`src/rtl/instruction_decode_hz.sv`:
```
// instruction_decode_hz -- MIPS ID stage.
//   Register file with same-cycle WB bypass, main decoder, immediate
//   extension, load-use / branch-operand hazard detection, early branch and
//   jump resolution, and the ID/EX pipeline register.
// Ports:
//   clk, i_rst                 clock, async active-high reset
//   i_instruction/i_pcounter4  instruction and its PC+4 from IF/ID
//   i_valid, i_flush           slot-valid and squash
//   i_wb_*                     register-file write port
//   i_ex_*, i_mem_*            downstream destinations for hazard/forwarding
//   o_stall, o_pc_sel,
//   o_pc_target, o_illegal     combinational controls back to IF
//   o_valid .. o_link          registered ID/EX fields for EX
module instruction_decode_hz #(
  parameter int NB_DATA     = 32,
  parameter int NB_REG_ADDR = 5,
  parameter int LINK_REG    = 31
) (
  input  logic                   clk,
  input  logic                   i_rst,
  input  logic [31:0]            i_instruction,
  input  logic [NB_DATA-1:0]     i_pcounter4,
  input  logic                   i_valid,
  input  logic                   i_flush,
  input  logic                   i_wb_we,
  input  logic [NB_REG_ADDR-1:0] i_wb_addr,
  input  logic [NB_DATA-1:0]     i_wb_data,
  input  logic                   i_ex_regWrite,
  input  logic                   i_ex_memRead,
  input  logic [NB_REG_ADDR-1:0] i_ex_wr_addr,
  input  logic                   i_mem_regWrite,
  input  logic                   i_mem_memRead,
  input  logic [NB_REG_ADDR-1:0] i_mem_wr_addr,
  input  logic [NB_DATA-1:0]     i_mem_alu_result,
  output logic                   o_stall,
  output logic                   o_pc_sel,
  output logic [NB_DATA-1:0]     o_pc_target,
  output logic                   o_illegal,
  output logic                   o_valid,
  output logic [NB_REG_ADDR-1:0] o_rs,
  output logic [NB_REG_ADDR-1:0] o_rt,
  output logic [NB_REG_ADDR-1:0] o_wr_addr,
  output logic [NB_DATA-1:0]     o_reg_DA,
  output logic [NB_DATA-1:0]     o_reg_DB,
  output logic [NB_DATA-1:0]     o_immediate,
  output logic [NB_DATA-1:0]     o_pcounter4,
  output logic [5:0]             o_opcode,
  output logic [4:0]             o_shamt,
  output logic [5:0]             o_func,
  output logic                   o_regWrite,
  output logic                   o_mem2Reg,
  output logic                   o_memRead,
  output logic                   o_memWrite,
  output logic                   o_aluSrc,
  output logic [1:0]             o_aluOp,
  output logic                   o_link
);

  localparam int NREGS = 2**NB_REG_ADDR;

  localparam logic [5:0] OP_RTYPE = 6'h00, OP_J    = 6'h02, OP_JAL  = 6'h03,
                         OP_BEQ   = 6'h04, OP_BNE  = 6'h05, OP_ADDI = 6'h08,
                         OP_ADDIU = 6'h09, OP_SLTI = 6'h0A, OP_ANDI = 6'h0C,
                         OP_ORI   = 6'h0D, OP_XORI = 6'h0E, OP_LUI  = 6'h0F,
                         OP_LW    = 6'h23, OP_SW   = 6'h2B;
  localparam logic [5:0] FN_SLL = 6'h00, FN_SRL = 6'h02, FN_JR  = 6'h08,
                         FN_ADDU = 6'h21, FN_SUBU = 6'h23, FN_AND = 6'h24,
                         FN_OR  = 6'h25, FN_XOR = 6'h26, FN_SLT = 6'h2A;

  typedef struct packed {
    logic                   valid;
    logic [NB_REG_ADDR-1:0] rs;
    logic [NB_REG_ADDR-1:0] rt;
    logic [NB_REG_ADDR-1:0] wr_addr;
    logic [NB_DATA-1:0]     da;
    logic [NB_DATA-1:0]     db;
    logic [NB_DATA-1:0]     imm;
    logic [NB_DATA-1:0]     pc4;
    logic [5:0]             opcode;
    logic [4:0]             shamt;
    logic [5:0]             func;
    logic                   regWrite;
    logic                   mem2Reg;
    logic                   memRead;
    logic                   memWrite;
    logic                   aluSrc;
    logic [1:0]             aluOp;
    logic                   link;
  } idex_t;

  logic [NB_DATA-1:0] r_regs [NREGS];
  idex_t              r_idex;
  idex_t              w_dec;

  // ---- instruction fields
  logic [5:0]             w_op, w_fn;
  logic [4:0]             w_shamt;
  logic [15:0]            w_imm16;
  logic [25:0]            w_imm26;
  logic [NB_REG_ADDR-1:0] w_rs, w_rt, w_rd;

  assign w_op    = i_instruction[31:26];
  assign w_fn    = i_instruction[5:0];
  assign w_shamt = i_instruction[10:6];
  assign w_imm16 = i_instruction[15:0];
  assign w_imm26 = i_instruction[25:0];
  assign w_rs    = NB_REG_ADDR'(i_instruction[25:21]);
  assign w_rt    = NB_REG_ADDR'(i_instruction[20:16]);
  assign w_rd    = NB_REG_ADDR'(i_instruction[15:11]);

  logic [NB_DATA-1:0] w_sext, w_zext, w_jext, w_br_tgt, w_j_tgt;
  assign w_sext   = {{(NB_DATA-16){w_imm16[15]}}, w_imm16};
  assign w_zext   = NB_DATA'(w_imm16);
  assign w_jext   = NB_DATA'(w_imm26);
  assign w_br_tgt = i_pcounter4 + {w_sext[NB_DATA-3:0], 2'b00};
  assign w_j_tgt  = {i_pcounter4[NB_DATA-1:28], w_imm26, 2'b00};

  // ---- register file: reg 0 is never written, so it always reads 0
  always_ff @(posedge clk or posedge i_rst) begin
    if (i_rst) begin
      for (int i = 0; i < NREGS; i++) r_regs[i] <= '0;
    end else if (i_wb_we && i_wb_addr != '0) begin
      r_regs[i_wb_addr] <= i_wb_data;
    end
  end

  logic [NB_DATA-1:0] w_rd_a, w_rd_b;
  assign w_rd_a = (w_rs == '0) ? '0 :
                  (i_wb_we && i_wb_addr == w_rs) ? i_wb_data : r_regs[w_rs];
  assign w_rd_b = (w_rt == '0) ? '0 :
                  (i_wb_we && i_wb_addr == w_rt) ? i_wb_data : r_regs[w_rt];

  // ---- main decoder
  logic w_known, w_use_rs, w_use_rt, w_is_br, w_is_jr, w_is_j;

  always_comb begin
    w_dec          = '0;
    w_known        = 1'b0;
    w_use_rs       = 1'b1;
    w_use_rt       = 1'b0;
    w_is_br        = 1'b0;
    w_is_jr        = 1'b0;
    w_is_j         = 1'b0;
    w_dec.valid    = 1'b1;
    w_dec.rs       = w_rs;
    w_dec.rt       = w_rt;
    w_dec.wr_addr  = w_rt;
    w_dec.da       = w_rd_a;
    w_dec.db       = w_rd_b;
    w_dec.imm      = w_sext;
    w_dec.pc4      = i_pcounter4;
    w_dec.opcode   = w_op;
    w_dec.shamt    = w_shamt;
    w_dec.func     = w_fn;
    case (w_op)
      OP_RTYPE: begin
        w_dec.wr_addr = w_rd;
        w_dec.aluOp   = 2'b10;
        w_use_rt      = 1'b1;
        case (w_fn)
          FN_JR: begin
            w_known = 1'b1;
            w_is_jr = 1'b1;
          end
          FN_ADDU, FN_SUBU, FN_AND, FN_OR, FN_XOR, FN_SLT, FN_SLL, FN_SRL: begin
            w_known        = 1'b1;
            w_dec.regWrite = 1'b1;
          end
          default: ;
        endcase
      end
      OP_ADDI, OP_ADDIU, OP_SLTI, OP_ANDI, OP_ORI, OP_XORI, OP_LUI: begin
        w_known        = 1'b1;
        w_dec.regWrite = 1'b1;
        w_dec.aluSrc   = 1'b1;
        w_dec.aluOp    = 2'b11;
        // logical ops and LUI take the raw 16 bits; EX does the LUI shift
        if (w_op == OP_ANDI || w_op == OP_ORI || w_op == OP_XORI || w_op == OP_LUI)
          w_dec.imm = w_zext;
        if (w_op == OP_LUI) w_use_rs = 1'b0;
      end
      OP_LW: begin
        w_known        = 1'b1;
        w_dec.regWrite = 1'b1;
        w_dec.mem2Reg  = 1'b1;
        w_dec.memRead  = 1'b1;
        w_dec.aluSrc   = 1'b1;
      end
      OP_SW: begin
        w_known        = 1'b1;
        w_use_rt       = 1'b1;
        w_dec.memWrite = 1'b1;
        w_dec.aluSrc   = 1'b1;
      end
      OP_BEQ, OP_BNE: begin
        w_known     = 1'b1;
        w_use_rt    = 1'b1;
        w_is_br     = 1'b1;
        w_dec.aluOp = 2'b01;
      end
      OP_J, OP_JAL: begin
        w_known       = 1'b1;
        w_use_rs      = 1'b0;
        w_is_j        = 1'b1;
        w_dec.imm     = w_jext;
        w_dec.wr_addr = '0;
        if (w_op == OP_JAL) begin
          // EX passes DA straight through as the link value
          w_dec.wr_addr  = NB_REG_ADDR'(LINK_REG);
          w_dec.regWrite = 1'b1;
          w_dec.link     = 1'b1;
          w_dec.da       = i_pcounter4;
        end
      end
      default: ;
    endcase
  end

  // ---- hazards
  logic w_ex_rs, w_ex_rt, w_mem_rs, w_mem_rt;
  assign w_ex_rs  = (i_ex_wr_addr  != '0) && (i_ex_wr_addr  == w_rs);
  assign w_ex_rt  = (i_ex_wr_addr  != '0) && (i_ex_wr_addr  == w_rt);
  assign w_mem_rs = (i_mem_wr_addr != '0) && (i_mem_wr_addr == w_rs);
  assign w_mem_rt = (i_mem_wr_addr != '0) && (i_mem_wr_addr == w_rt);

  logic w_load_use, w_br_hz;
  assign w_load_use = i_ex_memRead && ((w_use_rs && w_ex_rs) || (w_use_rt && w_ex_rt));
  // Branch operands are compared in ID, so anything still in EX, or a load
  // in MEM, cannot be forwarded yet.
  assign w_br_hz = ((w_is_br || w_is_jr) &&
                    ((i_ex_regWrite && w_ex_rs) || (i_mem_memRead && w_mem_rs))) ||
                   (w_is_br &&
                    ((i_ex_regWrite && w_ex_rt) || (i_mem_memRead && w_mem_rt)));

  // Only a real, decodable instruction can hold the front end.
  assign o_stall = !i_rst && i_valid && w_known && (w_load_use || w_br_hz);

  // ---- early branch resolution with MEM-stage forwarding
  logic [NB_DATA-1:0] w_fwd_a, w_fwd_b;
  logic               w_take;
  assign w_fwd_a = (i_mem_regWrite && w_mem_rs) ? i_mem_alu_result : w_rd_a;
  assign w_fwd_b = (i_mem_regWrite && w_mem_rt) ? i_mem_alu_result : w_rd_b;
  assign w_take  = w_is_j || w_is_jr ||
                   (w_is_br && ((w_fwd_a == w_fwd_b) ^ (w_op == OP_BNE)));

  assign o_pc_sel    = !i_rst && i_valid && !o_stall && !i_flush && w_take;
  assign o_pc_target = w_is_jr ? w_fwd_a : (w_is_j ? w_j_tgt : w_br_tgt);
  assign o_illegal   = !i_rst && i_valid && !w_known;

  // ---- ID/EX register
  always_ff @(posedge clk or posedge i_rst) begin
    if (i_rst)                                              r_idex <= '0;
    else if (i_flush || o_stall || !i_valid || !w_known)    r_idex <= '0;
    else                                                    r_idex <= w_dec;
  end

  assign o_valid     = r_idex.valid;
  assign o_rs        = r_idex.rs;
  assign o_rt        = r_idex.rt;
  assign o_wr_addr   = r_idex.wr_addr;
  assign o_reg_DA    = r_idex.da;
  assign o_reg_DB    = r_idex.db;
  assign o_immediate = r_idex.imm;
  assign o_pcounter4 = r_idex.pc4;
  assign o_opcode    = r_idex.opcode;
  assign o_shamt     = r_idex.shamt;
  assign o_func      = r_idex.func;
  assign o_regWrite  = r_idex.regWrite;
  assign o_mem2Reg   = r_idex.mem2Reg;
  assign o_memRead   = r_idex.memRead;
  assign o_memWrite  = r_idex.memWrite;
  assign o_aluSrc    = r_idex.aluSrc;
  assign o_aluOp     = r_idex.aluOp;
  assign o_link      = r_idex.link;

endmodule

```
`config.mk`:
```
export PLATFORM = ihp-sg13g2
export DESIGN_NAME = instruction_decode_hz
export DESIGN_NICKNAME = d
export VERILOG_FILES = /design/src/rtl/instruction_decode_hz.sv
export SDC_FILE = /design/constraint.sdc
export NUM_CORES = 2
export LEC_CHECK = 0
export BUFFER_PORTS_ARGS = -buffer_cell sg13g2_buf_2
export CORE_UTILIZATION = 45
export CTS_CLUSTER_DIAMETER = 40
export DETAILED_ROUTE_END_ITERATION = 8
export PLACE_DENSITY = 0.75
export SLEW_MARGIN = 0
export SYNTH_ARGS = -nofsm -noshare
export SYNTH_HDL_FRONTEND = slang
export SYNTH_SLANG_ARGS = --single-unit
export TNS_END_PERCENT = 10
```
`constraint.sdc`:
```
create_clock -name clk -period 40 [get_ports clk]
set_input_delay 8 -clock clk [delete_from_list [all_inputs] [get_ports clk]]
set_output_delay 8 -clock clk [all_outputs]
set_load 0.03 [all_outputs]
```
==> out/metrics.cfg <==
[place]
postPlaceCellArea_mm2 = 0.121
io_buffers = 354
place.gp.congestion = 0.623
dp_hpwl_um = 256000
placedCellCount = 5874

[timing]
period_needed_ns = 20.22
finalHoldViolations = 0
fin_crit_sh_pct = 50.6
slew_violations = 0
timing.fmax_mhz = 49.4
setup_tns_ns = 0
rsz0062_at_grt = false
drv_fanout = 1
slew_headroom_pct = 43.9
fin_skew_ns = 0.0109
setup_viol = 0
worstMarginPinSlew_ns = 1.41

[power_and_ir_drop]
leakage_nw = 9110
power_per_cell_area_mw_per_mm2 = 28.4
ir_worst_vdd_v = 0.000581

[drt]
vias_per_cell = 8.36
routed_wl_um = 333000
num_vias = 52000
dr.pass1.iters = 5
drc = 0
routedWlPerCell_um = 53.6
drtIter0Drc = 5667
postRouteAntennaNets = 0

[final_layout]
stdcell_count = 6225
final_area_mm2 = 0.134
n_antenna_cell = 0
drive_gt1_share_pct = 11.1
area_delta_synth_final_pct = 12.9
final_nets = 6260
fillers = 13200
finalCoreUtilization_pct = 51.1

[global_route]
grt_usage_pct = 13.8
grt_pass1_vias = 50500
overflow = 0
metal4_usage_pct = 2.41
metal3_usage_pct = 22.7
busiest_layer = Metal2
grt_max_degree = 17
metal2_usage_pct = 30.4
grt_pass1_wl_um = 463000
antenna_found_initial = 2

[floorplanning]
tap-cell-count = 0
core_mm2 = 0.262
ios = 356
rows = 135
start_util_pct = 45.3
die_area_mm2 = 0.300
die_w_um = 548
fp.dieH_um = 548

[flow_run]
cap_violations = 0

[yosys]
synth_cell_types = 39
yosysTopAreaCell = dfrbpq_1
syn_area_mm2 = 0.118
synth_top_cells_by_count = mux2_1 (1,253), dfrbpq_1 (1,143), buf_1 (429), mux4_1 (383), nor2_1 (266)
synth_most_common_cell = mux2_1
ys_ff_latch = 1143
syn_inst = 5345
ys.flop_type = dfrbpq_1
yosys-top-cells-area = dfrbpq_1 (47%), mux2_1 (19%), mux4_1 (12%)
yosysTopAreaCellShare_pct = 47.3
syn-num-nets = 5497
yosysWarningCount = 1
synth.avg_cell_area_um2 = 22.2
synth_seq_area_share_pct = 47.3

[setup_path]
cp_max_fo = 8
reg2reg_depth = 6
worstReg2RegEnd = o_reg_DA[1]$_DFF_PP0_
critPathTopFamily = buffers and inverters
crit_start = i_instruction[21]
crit_end = o_pc_sel
path_depth = 18
slowest_stage = nand4_1
path_common_cell = buf_1
path_cells = buf_2 > buf_1 > buf_1 > buf_1 > buf_1 > buf_1 > buf_1 > mux4_1 > a22oi_1 > nand4_1 > and4_1 > a221oi_1 > xor2_1 > nor3_1 > nand4_1 > o21ai_1 > nand3_1 > buf_2
rr_startpoint = r_regs[417]$_DFFE_PP0P_
setup.worst_path.end_class = output pin
max_stage_delay_ns = 0.43
startpoint_type = input port
crit_buf_inv = 8
arrival_ns = 12.22
rrSetupSlack_ns = 38.15
critPathKind = input port to output pin
required_ns = 32.00

[cts]
cts_tree = done
cts.path.max_buffers = 4
worstSkewPairLatency_ns = 0.44
cts_hold_buf = 0
htreeDepth = 5
clk_pin_slew_ns = 0.02
cts-resized-gates = 0
cts_setup_buffers = 0
numCtsBuffers = 232
cts-root-buf = buf_16
cts_sinks = 1143

[min_path]
hold_depth = 2
hold_class = register to register

[run_status]
failed_checks = max-fanout violations
status = finished with violations

cells in the final DEF, fill, tap and decap left out, drive strengths merged:
cell / n
and4: 36
nand3b: 16
buf: 1509
nor2b: 34
xnor2: 57
o21ai: 167
and3: 31
a22oi: 118
nand2: 218
or3: 28
or2: 21
nor4: 52
or4: 14
xor2: 33
mux2: 1253
a221oi: 124
and2: 105
nor3: 112
a21oi: 138
a21o: 23
nand4: 42
tielo: 1
mux4: 383
nor2: 267
nand2b: 65
dfrbpq: 1143
nand3: 94
inv: 141
sequential cells by signal, summed over array words and instances (netlist names):
signal       count
o_aluOp          2
o_aluSrc         1
o_func           5
o_immediate     18
o_link           1
o_mem2Reg        1
o_memWrite       1
o_opcode         5
o_pcounter4     32
o_regWrite       1
o_reg_DA        32
o_reg_DB        32
o_rs             5
o_rt             5
o_shamt          4
o_valid          1
o_wr_addr        5
r_regs         992
area by class of cell:
| class | instances | area (µm²) | share of cell area (%) |
|---|---|---|---|
| Sequential cell | 1143 | 56000 | 41.9 |
| Multi-Input combinational cell | 3431 | 55000 | 41.1 |
| Clock buffer | 279 | 12200 | 9.11 |
| Timing Repair Buffer | 1230 | 9570 | 7.16 |
| Clock inverter | 72 | 546 | 0.409 |
| Inverter | 69 | 386 | 0.289 |
| Tie cell | 1 | 7.26 | 0.00543 |
stage by stage:
step | total power [mW] | setup slack, ns | hold slack [ns]
2_1_floorplan | 2.34 | 12.66 | 0.272
3_3_place_gp | 2.35 | 19.91 | 0.280
3_5_place_dp | 2.36 | 19.91 | 0.289
4_1_cts | 3.76 | 19.90 | 0.295
5_1_grt | 3.86 | 19.54 | 0.314
6_report | 3.80 | 19.78 | 0.300
where the power goes:
part | switching, mW | internal [mW]
Clock | 0.429 | 0.983
Sequential | 0.106 | 1.80
Combinational | 0.217 | 0.251
how the worst min path moves through the flow:
stage | start | endpoint | slack [ns]
4_1_cts | r_regs[777]$_DFFE_PP0P_ | r_regs[777]$_DFFE_PP0P_ | 0.29
6_report | r_regs[777]$_DFFE_PP0P_ | r_regs[777]$_DFFE_PP0P_ | 0.30
5_1_grt | r_regs[874]$_DFFE_PP0P_ | r_regs[874]$_DFFE_PP0P_ | 0.31
2_1_floorplan | r_regs[865]$_DFFE_PP0P_ | r_regs[865]$_DFFE_PP0P_ | 0.27
3_5_place_dp | r_regs[777]$_DFFE_PP0P_ | r_regs[777]$_DFFE_PP0P_ | 0.29
3_3_place_gp | r_regs[875]$_DFFE_PP0P_ | r_regs[875]$_DFFE_PP0P_ | 0.28
cell families after synthesis:
family	synth area share [%]
compound gates	5.19
xor+xnor	1.10
buf+inv	6.28
flops	47.3
mux	31.5
other cells	0.00613
simple gates	8.60
metal layers:
metal | up-vias | wire length, µm
Metal1 | 22600 | -
Metal3 | 3562 | 153000
Metal4 | 250 | 34600
Metal5 | - | 3910
Metal2 | 25600 | 142000
worst reg2reg max path, delay by kind of cell, from the launching register on:
| kind | cells | stage delay [ns] |
|---|---|---|
| AO/OA/AOI/OAI | 2 | 0.90 |
| flip-flops | 1 | 0.21 |
| multiplexers | 3 | 0.50 |
| AND/OR/NAND/NOR | 1 | 0.14 |
(Power assumes the default switching activity.)
